File: src/rtl/regfile_write_arbiter.sv
// Round-robin arbiter sharing the register-file write port between ALU (A) and load (B) writeback.
// Optional conflict counter is present only when WB_ARB_STATS_EN is defined.
module regfile_write_arbiter #(
  parameter int unsigned DATA_W = 32,
  parameter int unsigned ADDR_W = 5,
  parameter int unsigned NREG   = 32
`ifdef WB_ARB_STATS_EN
  ,
  parameter int unsigned CNT_W  = 16
`endif
) (
  input  logic              clk,
  input  logic              rst_n,
  input  logic              a_valid,
  input  logic [ADDR_W-1:0] a_addr,
  input  logic [DATA_W-1:0] a_data,
  output logic              a_ready,
  input  logic              b_valid,
  input  logic [ADDR_W-1:0] b_addr,
  input  logic [DATA_W-1:0] b_data,
  output logic              b_ready,
  output logic [NREG-1:0]   we,
  output logic [DATA_W-1:0] wr_data,
  output logic              wr_valid
`ifdef WB_ARB_STATS_EN
  ,
  output logic [CNT_W-1:0]  conflict_cnt
`endif
);

  typedef enum logic [0:0] {StPriA, StPriB} pri_e;

  pri_e              state_q, state_d;
  logic [NREG-1:0]   we_q, we_d;
  logic [DATA_W-1:0] wr_data_q, wr_data_d;
  logic              wr_valid_q, wr_valid_d;
  logic              xfer;
  logic [ADDR_W-1:0] sel_addr;
  logic [DATA_W-1:0] sel_data;

  // Readies are gated by rst_n so nothing is accepted while reset is asserted.
  always_comb begin
    a_ready = rst_n & a_valid & (~b_valid | (state_q == StPriA));
    b_ready = rst_n & b_valid & (~a_valid | (state_q == StPriB));
    xfer    = a_ready | b_ready;
    sel_addr = a_ready ? a_addr : b_addr;
    sel_data = a_ready ? a_data : b_data;
  end

  always_comb begin
    state_d = state_q;
    if (a_ready) begin
      state_d = StPriB;
    end else if (b_ready) begin
      state_d = StPriA;
    end
  end

  // r0 is hardwired zero: the write is accepted and flagged but no enable fires.
  always_comb begin
    we_d = '0;
    for (int i = 1; i < NREG; i++) begin
      we_d[i] = xfer && (sel_addr == ADDR_W'(i));
    end
    wr_data_d  = xfer ? sel_data : wr_data_q;
    wr_valid_d = xfer;
  end

  always_ff @(posedge clk) begin
    if (!rst_n) begin
      state_q    <= StPriA;
      we_q       <= '0;
      wr_data_q  <= '0;
      wr_valid_q <= 1'b0;
    end else begin
      state_q    <= state_d;
      we_q       <= we_d;
      wr_data_q  <= wr_data_d;
      wr_valid_q <= wr_valid_d;
    end
  end

  assign we       = we_q;
  assign wr_data  = wr_data_q;
  assign wr_valid = wr_valid_q;

`ifdef WB_ARB_STATS_EN
  logic [CNT_W-1:0] cnt_q;

  always_ff @(posedge clk) begin
    if (!rst_n) begin
      cnt_q <= '0;
    end else if (a_valid && b_valid && (cnt_q != {CNT_W{1'b1}})) begin
      cnt_q <= cnt_q + 1'b1;
    end
  end

  assign conflict_cnt = cnt_q;
`endif

endmodule

File: config.mk
export PLATFORM = ihp-sg13g2
export DESIGN_NAME = regfile_write_arbiter
export DESIGN_NICKNAME = d
export VERILOG_FILES = /design/src/rtl/regfile_write_arbiter.sv
export SDC_FILE = /design/constraint.sdc
export NUM_CORES = 1
export LEC_CHECK = 0
export ABC_AREA = 1
export BUFFER_PORTS_ARGS = -buffer_cell sg13g2_buf_4
export CORE_MARGIN = 25
export CORE_UTILIZATION = 40
export DETAILED_ROUTE_END_ITERATION = 16
export PLACE_DENSITY = 0.81
export SKIP_CTS_REPAIR_TIMING = 1
export SYNTH_ARGS = -nofsm -noshare
export SYNTH_HDL_FRONTEND = slang
export SYNTH_SLANG_ARGS = --single-unit
File: constraint.sdc
create_clock -name clk -period 2.93 [get_ports clk]
set_input_delay 0.4395 -clock clk [delete_from_list [all_inputs] [get_ports clk]]
set_output_delay 0.4395 -clock clk [all_outputs]
set_load 0.005 [all_outputs]
* Word-level counts from Yosys, hierarchy flattened
Cells that the tools add are included.
Storage, ports and cells: output and inout bits 67, register bits 66, word-level logic and storage cells 82, input port bits 78
Operators by class: reductions and logical operators 32, muxes and demuxes 4, equality and inequality tests 31, bitwise logic cells 10
Operators with widths (count):
- $eq 5x5->1 const B | 16
- $eq 5x4->1 const B | 8
- $mux 32 | 1
- $logic_and 1x1->1 | 31
- $eq 5x3->1 const B | 4
- $eq 5x2->1 const B | 2
- $eq 5x1->1 const B | 1
- $mux 5 | 1
- $and 1x1->1 | 4
- $not 1->1 | 3
- $or 1x1->1 | 3
- $mux 1 | 2
- $reduce_bool 2->1 | 1

* Depth between registers and ports, before layout
Gate-level depths: netlist of run 1.
depth after elaboration 6, mapped depth 9, gate-level depth less buffers 8

* Least setup slack after synthesis of run 1
Ideal clock, no wire load.
path type input to register, start in rst_n, end reg wr_data_q[10], in the netlist wr_data[10], cell stages on the path 9, setup slack 1.709 ns, arrival time 1.097 ns, required time 2.806 ns, buffers on the path 3, library setup time 0.124 ns, cell sequence buf_8 nand2_2 inv_4 nand2_2 buf_4 buf_8 nor2b_1 a21oi_1 a21oi_1
Between the ends: longest elaborated chain between the ends 3, elaborated cells on any way between the ends 6, those cells by class mux: 1; bitwise: 5
Ends and longest elaborated chain:
- start, declared | RTL line 13 | input logic rst_n,
- $and 1x1->1, on equally long branches (2 in a row) | RTL line 43, 44
- $mux 32 / $or 1x1->1 (equally long branches) | RTL line 47, 45
- end signal, assigned | RTL line 78 | wr_data_q <= wr_data_d;
- end, declared | RTL line 35 | logic [DATA_W-1:0] wr_data_q, wr_data_d;
Several ways; a longest one is shown, not always the timed one. A chain may end at the register's enable or synchronous reset.

* Final worst setup path of run 1
start in rst_n, end out b_ready
Between the ends: longest elaborated chain between the ends 2
Ends and longest elaborated chain:
- $and 1x1->1 (2 in a row) | RTL line 44 | b_ready = rst_n & b_valid & (~a_valid | (state_q == StPriB));
- end, declared | RTL line 21 | output logic b_ready,
No other way between the ends.

==> summary.md, run 1 <==
| Metric | Value |
|---|---|
| Clock Tree Root | buf_4 |
| Core outline area | 13100 um2 |
| Setup Viol. Count Final | 0 |
| Die area | 27500 um2 |
| Clock latency on the worst-skew pair | 330 ps |
| Clock Tree Buf Depth | 2 |
| Clock-pin slew on the worst setup and hold paths | 30 ps |
| Failing checks | max-fanout violations |
| Int Pwr | 0.00180 W |
| Starting DRC count in detailed routing | 152 |
| Starting Density | 0.411 |
| Total CTS buffers | 17 |
| Max-slew violations | 0 |
| RSZ-0062 raised after global routing | no |
| Post-synthesis cell type count | 20 |
| Max-slew headroom | 0.904 |
| VDD IR max | 0.00478 V |
| CP Class | input pin to output pin |
| Mapped Cells | 304 |
| Outcome | finished, violations left |
| CP Launch Type | input pin |
| Net Sw Frac | 0.177 |
| Vias in the first global route | 2945 |
| Synthesis warning total | 1 |
| Vias post-DR | 2696 |
| TritonCTS clock tree | done |
| Clock power share | 0.313 |
| DR vias/cell | 4.88 |
| Die Ht | 166 um |
| Tap cells | 0 |
| Initial antenna violation count | 0 |
| Max Fclk | 0.699 GHz |
| Clk sinks | 65 |
| Largest area contributor in the netlist | dfrbpq_1 |
| DP HPWL | 12000 um |
| Setup TNS | 0 ps |
| Pins over their fanout limit | 1 |
| Fin crit share | 0.489 |
| Seq/Total Area, Yosys | 0.593 |
| Least-Margin Pin Slew | 240 ps |
| Metal3 routed WL | 6930 um |
| GR Overflow Total | 0 |
| Routed len/inst | 25.5 um |
| Critical Path AT | 990 ps |
| Share of cells above drive strength 1 | 0.322 |
| Area contributors post-synth | dfrbpq_1 59%, a21oi_1 11%, nor2b_1 5.6% |
| Number of fill cells | 660 |
| Wirelength, routed | 14100 um |
| Synth Cell Area | 5370 um2 |
| Row cnt | 30 |
| Critical path capture point type | output pin |
| Die X-Extent | 166 um |
| Area share of the largest cell type after synthesis | 0.593 |
| Power share of the sequential group | 0.579 |
| Router iterations before antenna repair | 5 |
| Tot GR Track Use | 0.0701 |
| PwrDens | 263 nW/um2 |
| Max-cap viol count | 0 |
| Port Buf Inserts | 143 |
| Syn avg cell area | 17.7 um2 |
| WL Metal4 | 184 um |
| ANT nets after route | 0 |
| #FFs+latches synth | 65 |
| Tmin final | 1430 ps |
| Combinational share of power | 0.108 |
| Layout area overhead | 55.2% |
| Fin. Hold Viols | 0 |
| # DRC | 0 |
| Post-Route Skew | 1.36 ps |
| Psw | 0.000387 W |
| Post-layout util | 0.639 |
| Leakage | 362 nW |
| Hold Path Class | input pin to register |
| Total Nets Final | 617 |
| Global-route wire length before repair | 21300 um |
| IO Count | 145 |
| Metal2 WL | 6940 um |
| Routability cong. | 0.596 |
| CP Max Fanout | 8 |
| # diodes | 0 |
| Pin count of the biggest net entering global routing | 17 |
| Req. time, crit path | 2490 ps |
| Htree depth | 4 |
-- logic make-up after synthesis --
| logic type | synth area share |
|---|---|
| buffers and inverters | 0.0608 |
| and+or+nand+nor | 0.177 |
| other | 0.00270 |
| DFF | 0.593 |
| AOI/OAI and AO/OA | 0.167 |
-- sequential cells by signal, summed over array words and instances, names as in the netlist --
register,flops
wr_valid,1
state_q,1
we,31
wr_data,32
-- power groups by stage --
stage | Sequential, W | Clock, W | Combinational (W)
after global routing | 0.00127 | 0.000740 | 0.000262
after detailed placement | 0.00128 | 0 | 0.000236
after floorplan | 0.00128 | 0 | 0.000104
final | 0.00127 | 0.000687 | 0.000237
after CTS | 0.00127 | 0.000702 | 0.000237
after global placement | 0.00128 | 0 | 0.000231
-- worst max-delay path, stage by stage --
cell     delay, ps
buf_4           70
buf_1          160
nand2_1        120
a21oi_1         90
buf_4          110
-- cell type report --
type | count | area, um2 | area share
clock inverter | 15 | 81.6 | 0.00979
multi-input combinational | 206 | 1850 | 0.222
clock buffer | 17 | 392 | 0.0470
inverter | 10 | 63.5 | 0.00761
tie | 66 | 479 | 0.0574
timing repair buffer | 173 | 2290 | 0.275
sequential | 65 | 3180 | 0.382
-- cell usage after synthesis (all sizes together) --
master,number
a21oi,67
buf,21
dfrbpq,65
inv,10
nand2,31
nand2b,1
nand3,8
nor2,10
nor2b,33
nor3,24
o21ai,32
tiehi,1
tielo,1
-- stage by stage --
step | setup slack, ps | hold slack [ps] | instances | area [um2] | total power (W)
2_1_floorplan | 1710 | 312 | 368 | 5840 | 0.00138
3_3_place_gp | 1300 | 326 | 520 | 7870 | 0.00151
3_5_place_dp | 1240 | 328 | 520 | 7870 | 0.00152
4_1_cts | 1500 | 306 | 552 | 8340 | 0.00221
5_1_grt | 1410 | 303 | 552 | 8340 | 0.00227
6_report | 1500 | 318 | 552 | 8340 | 0.00219
-- metal layers --
metal,up-vias,share of wire,global-route usage
Metal5,-,0,0
Metal4,0,0.013,0.00144
Metal3,27,0.49,0.121
Metal2,1170,0.49,0.162
Metal1,1499,-,-
-- cells in the final DEF, fill, tap and decap left out --
cell type    n
nor2b_1     33
inv_1       22
nand2_1     17
o21ai_1     32
buf_1       30
inv_2        2
tiehi       65
dfrbpq_1    65
inv_4        1
nor3_1      24
nand2b_1     1
a21oi_1     67
buf_8       16
nor2_1       9
nand3_1      8
nor2_2       1
tielo        1
buf_4      144
nand2_2     14
-- path summary, 6_finish.rpt --
path | endpoint | startpoint | slack (ps) | depth (start not counted)
setup / recovery | b_ready | rst_n | 1500 | 5
hold / removal | wr_data[9] | b_data[9] | 320 | 3
setup reg to reg | wr_data[13] | state_q | 1560 | 9
hold reg to reg | wr_data[19] | wr_data[19] | 340 | 2
(Power assumes the default switching activity.)
==> inputs of run 2 (changes only) <==
--- a/config.mk
+++ b/config.mk
@@ -5,12 +5,12 @@
 export SDC_FILE = /design/constraint.sdc
 export NUM_CORES = 1
 export LEC_CHECK = 0
-export ABC_AREA = 1
+export ABC_AREA = 0
 export BUFFER_PORTS_ARGS = -buffer_cell sg13g2_buf_4
 export CORE_MARGIN = 25
 export CORE_UTILIZATION = 40
 export DETAILED_ROUTE_END_ITERATION = 16
-export PLACE_DENSITY = 0.81
+export PLACE_DENSITY = 0.79
 export SKIP_CTS_REPAIR_TIMING = 1
 export SYNTH_ARGS = -nofsm -noshare
 export SYNTH_HDL_FRONTEND = slang
==> constraint.sdc (replaced) <==
create_clock -name clk -period 1.4 [get_ports clk]
set_input_delay 0.21 -clock clk [delete_from_list [all_inputs] [get_ports clk]]
set_output_delay 0.21 -clock clk [all_outputs]
set_load 0.005 [all_outputs]
==> summary.md, run 2 <==
| Metric | Value |
|---|---|
| Outcome | finished, violations left |
| Failing checks | max-fanout violations |
| Metal2 WL | 9320 um |
| Mux contribution to synthesized area | 0.0385 |
| CP Launch Type | register |
| XOR/XNOR Fraction of Synth Area | 0 |
| CP Max Fanout | 6 |
| Row cnt | 32 |
| Fin. Hold Viols | 0 |
| IO Count | 145 |
| Clock Tree Root | buf_4 |
| Post-synthesis cell type count | 26 |
| DR vias/cell | 5.51 |
| Total Nets Final | 683 |
| # diodes | 0 |
| Routed len/inst | 26.4 um |
| ANT nets after route | 0 |
| Clock-pin slew on the worst setup and hold paths | 30 ps |
| Router iterations before antenna repair | 4 |
| Pins over their fanout limit | 1 |
| Delay-heaviest family, CP | buffers and inverters |
| Max reg flops | 32 |
| Pin count of the biggest net entering global routing | 17 |
| Critical path's largest stage delay | 240 ps |
| # DRC | 0 |
| Global-route wire length before repair | 24700 um |
| Layout area overhead | 49.1% |
| Area share of the largest cell type after synthesis | 0.520 |
| Syn avg cell area | 16.6 um2 |
| DP HPWL | 13700 um |
| Worst r2r src | state_q |
| Top post-synthesis cells by count | 68 x o21ai_1, 65 x dfrbpq_1, 37 x inv_1, 34 x nand2b_1, 32 x a221oi_1 |
| Post-synthesis compound-gate area fraction | 0.183 |
| Die area | 30200 um2 |
| Leakage | 424 nW |
| TritonCTS clock tree | done |
| CP Class | register to output pin |
| Simple logic cell fraction of the synthesized area | 0.173 |
| Max-slew headroom | 0.848 |
| Number of fill cells | 805 |
| Total CTS buffers | 17 |
| Port Buf Inserts | 143 |
| Max-slew violations | 0 |
| Vias in the first global route | 3454 |
| #FFs+latches synth | 65 |
| Fin crit share | 0.904 |
| Hold Path Class | input pin to register |
| Top cell by count, worst path | buf_4 |
| Clk sinks | 65 |
| Core outline area | 14900 um2 |
| Commonest non-fill, non-tap cell in the layout | buf_4 |
| VDD IR max | 0.00819 V |
| Commonest cells after routing, fill and taps aside | 146 x buf_4, 68 x o21ai_1, 65 x dfrbpq_1, 65 x tiehi, 52 x inv_1 |
| Ys flop type | dfrbpq_1 |
| Clock Tree Buf Depth | 2 |
| Starting DRC count in detailed routing | 310 |
| Tap cells | 0 |
| Die X-Extent | 174 um |
| WL Metal4 | 530 um |
| Max Fclk | 0.790 GHz |
| Post-layout util | 0.614 |
| Count leader, synth | o21ai_1 |
| Hold_sp | b_data[18] |
| CP Cell Sequence | nor2b_2, nor3_2, buf_4, buf_4 |
| CP bufs+invs | 2 |
| Synthesis warning total | 1 |
| Reg2reg path depth | 5 |
| Critical path capture point type | output pin |
| Crit path to | b_ready |
| Largest family of logic cells by synthesized area | compound AO/OA/AOI/OAI gates |
| RSZ-0062 raised after global routing | no |
| Share of cells above drive strength 1 | 0.285 |
| Crit path launch | state_q |
| Setup Viol. Count Final | 0 |
| Metal3 routed WL | 6440 um |
| Wirelength, routed | 16300 um |
| Vias post-DR | 3404 |
| Die Ht | 174 um |
| PwrDens | 506 nW/um2 |
| Seq/Total Area, Yosys | 0.520 |
| Post-Route Skew | 6.95 ps |
| Max-cap viol count | 0 |
| Starting Density | 0.412 |
| GR Overflow Total | 0 |
| Internal reg-to-reg setup slack | 210 ps |
| Req. time, crit path | 1190 ps |
| Mapped Cells | 369 |
| Htree depth | 4 |
| Largest area contributor in the netlist | dfrbpq_1 |
| Critical Path AT | 1060 ps |
| Clock latency on the worst-skew pair | 330 ps |
| Crit. path cell count | 4 |
| Initial antenna violation count | 0 |
| Setup TNS | 0 ps |
| Routability cong. | 0.561 |
| Area contributors post-synth | dfrbpq_1 52%, o21ai_1 10%, a221oi_1 7.6% |
| Synth Cell Area | 6120 um2 |
| Worst r2r dst | we[28] |
| Critical path's slowest cell | dfrbpq_1 |
| Tmin final | 1270 ps |
| Least-Margin Pin Slew | 381 ps |
| Tot GR Track Use | 0.0737 |
run 2: per-stage QoR:
| step | setup slack (ps) | cell area [um2] | cells | hold slack [ps] | total power [W] |
|---|---|---|---|---|---|
| floorplan | 444 | 6590 | 433 | 319 | 0.00290 |
| global placement | 197 | 8660 | 587 | 348 | 0.00319 |
| detailed placement | 137 | 8660 | 587 | 357 | 0.00320 |
| CTS | 14.4 | 9130 | 619 | 39.8 | 0.00466 |
| global route | 38.8 | 9130 | 618 | 24.2 | 0.00481 |
| finish | 134 | 9130 | 618 | 53.0 | 0.00462 |
run 2: worst min-delay path by stage:
| stage | end | depth (start not counted) |
|---|---|---|
| final | wr_data[18] | 3 |
| after CTS | wr_data[2] | 3 |
| after global placement | wr_data[20] | 2 |
| after global routing | wr_data[20] | 3 |
| after detailed placement | wr_data[2] | 2 |
| after floorplan | wr_data[0] | 2 |
run 2: kinds of logic after synthesis:
kind of cell	count (synthesis)
flops	65
mux	13
other cells	2
simple gates	120
buf+inv	65
compound gates	104
run 2: report_power, final:
part           switching [W]  internal, W  total, W
Sequential         0.0000360      0.00261   0.00264
Clock               0.000546     0.000892   0.00144
Combinational       0.000248     0.000288  0.000536
run 2: layout make-up:
| type | count | area [um2] | share of cell area |
|---|---|---|---|
| tie cells | 66 | 479 | 0.0525 |
| clock inverters | 15 | 81.6 | 0.00894 |
| inverters | 37 | 201 | 0.0221 |
| clock buffers | 17 | 392 | 0.0429 |
| repair buffers | 181 | 2370 | 0.259 |
| multi-input cells | 237 | 2430 | 0.266 |
| flip-flops and latches | 65 | 3180 | 0.349 |
run 2: metal layers:
metal,global-route usage,share of wire
Metal2,0.204,0.57
Metal3,0.102,0.39
Metal4,0.000291,0.032
Metal5,0,0.0013
run 2: worst min-delay path, stage by stage:
cell and delay, ps:
buf_4 60, inv_1 30, a221oi_1 60
==> inputs of run 3 (changes only) <==
==> constraint.sdc (replaced) <==
create_clock -name clk -period 1.45 [get_ports clk]
set_input_delay 0.2175 -clock clk [delete_from_list [all_inputs] [get_ports clk]]
set_output_delay 0.2175 -clock clk [all_outputs]
set_load 0.005 [all_outputs]
==> summary.md, run 3 (same netlist as run 2, synthesis figures left out) <==
| Metric | Value |
|---|---|
| Outcome | finished, violations left |
| Failing checks | max-fanout violations |
| Power share of the sequential group | 0.572 |
| VDD IR max | 0.00798 V |
| Clock Tree Root | buf_4 |
| Leakage | 431 nW |
| ANT nets after route | 0 |
| Routed len/inst | 25.8 um |
| Fin. Hold Viols | 0 |
| Clk sinks | 65 |
| Max-cap viol count | 0 |
| Core outline area | 14900 um2 |
| Router iterations before antenna repair | 4 |
| Max-slew violations | 0 |
| Setup Viol. Count Final | 0 |
| Tmin final | 1340 ps |
| Max-slew headroom | 0.817 |
| Clock power share | 0.312 |
| Clock latency on the worst-skew pair | 330 ps |
| PwrDens | 489 nW/um2 |
| Fin crit share | 0.922 |
| Commonest cells after routing, fill and taps aside | 145 x buf_4, 68 x o21ai_1, 65 x dfrbpq_1, 65 x tiehi, 52 x inv_1 |
| Number of fill cells | 765 |
| Tap cells | 0 |
| Max Fclk | 0.748 GHz |
| GR Overflow Total | 0 |
| Htree depth | 4 |
| # DRC | 0 |
| Total CTS buffers | 17 |
| Vias post-DR | 3318 |
| TritonCTS clock tree | done |
| Max reg flops | 32 |
| Wirelength, routed | 15900 um |
| CP Max Fanout | 6 |
| Die area | 30200 um2 |
| RSZ-0062 raised after global routing | no |
| Tot GR Track Use | 0.0720 |
| IO Count | 145 |
| Net Sw Frac | 0.180 |
| CP Class | register to output pin |
| Int Pwr | 0.00366 W |
| Cells after DPL | 585 |
| Die Ht | 174 um |
| Starting DRC count in detailed routing | 296 |
| Die X-Extent | 174 um |
| Hold Path Class | input pin to register |
| # diodes | 0 |
| Post-DP Area | 8640 um2 |
| Least-Margin Pin Slew | 460 ps |
| Clock Tree Buf Depth | 2 |
| Total Nets Final | 682 |
| CP Launch Type | register |
| Pins over their fanout limit | 1 |
| DP HPWL | 13400 um |
| Final Instance Area | 9120 um2 |
| Critical path capture point type | output pin |
| Combinational share of power | 0.116 |
| Psw | 0.000806 W |
| Req. time, crit path | 1230 ps |
| Port Buf Inserts | 143 |
| Row cnt | 32 |
| Clock-pin slew on the worst setup and hold paths | 30 ps |
| Initial antenna violation count | 0 |
| Pin count of the biggest net entering global routing | 17 |
| Global-route wire length before repair | 24300 um |
| Post-Route Skew | 3.87 ps |
| Layout Cells excl Fill | 617 |
| Starting Density | 0.412 |
| DR vias/cell | 5.38 |
| Routability cong. | 0.570 |
| Layout area overhead | 49.0% |
| Share of cells above drive strength 1 | 0.288 |
| Critical Path AT | 1120 ps |
| Commonest non-fill, non-tap cell in the layout | buf_4 |
| Vias in the first global route | 3457 |
-- run 3: layout make-up --
| cell class | count | area [um2] | area share |
|---|---|---|---|
| Tie cell | 66 | 479 | 0.0525 |
| Clock buffer | 17 | 392 | 0.0430 |
| Timing Repair Buffer | 180 | 2360 | 0.258 |
| Inverter | 37 | 201 | 0.0221 |
| Clock inverter | 15 | 81.6 | 0.00895 |
| Multi-Input combinational cell | 237 | 2430 | 0.266 |
| Sequential cell | 65 | 3180 | 0.349 |
-- run 3: power by group through the flow --
stage | Sequential, W | Clock, W | Combinational, W
5_1_grt | 0.00256 | 0.00150 | 0.000572
3_5_place_dp | 0.00258 | 0 | 0.000514
4_1_cts | 0.00255 | 0.00142 | 0.000515
6_report | 0.00255 | 0.00139 | 0.000519
3_3_place_gp | 0.00257 | 0 | 0.000501
2_1_floorplan | 0.00257 | 0 | 0.000237
-- run 3: routing by layer --
metal   wire length, um  part of all wire  vias up  global-route usage
Metal1                -                 -     1743                   -
Metal2             9000              0.56     1481               0.199
Metal3             6450              0.41       94               0.100
Metal4              475             0.030        0                   0
Metal5                0                 0        -                   0
-- run 3: critical path, cell delays in order (launching register included) --
cell and delay, ps:
dfrbpq_1 220, buf_2 140, nand2_2 90, nand2b_2 80, buf_2 120, inv_1 60
buf_4 80
-- run 3: per-stage QoR --
step                utilization  TNS (ps)  worst slack [ps]  power, W  hold WS, ps
floorplan                     -         0               487   0.00280          326
global placement          0.581         0               181   0.00308          349
detailed placement        0.581         0               156   0.00309          354
CTS                       0.613     -97.6             -97.6   0.00449         47.5
global route              0.614         0              4.05   0.00463         39.4
finish                    0.614         0               113   0.00446         60.0
-- run 3: path summary, 6_finish.rpt --
kind	startpoint	endpoint	slack (ps)	cells after the start
setup / recovery	state_q	a_ready	110	6
hold / removal	b_data[20]	wr_data[20]	60	3
setup reg to reg	state_q	we[10]	240	5
hold reg to reg	wr_data[8]	wr_data[8]	360	2
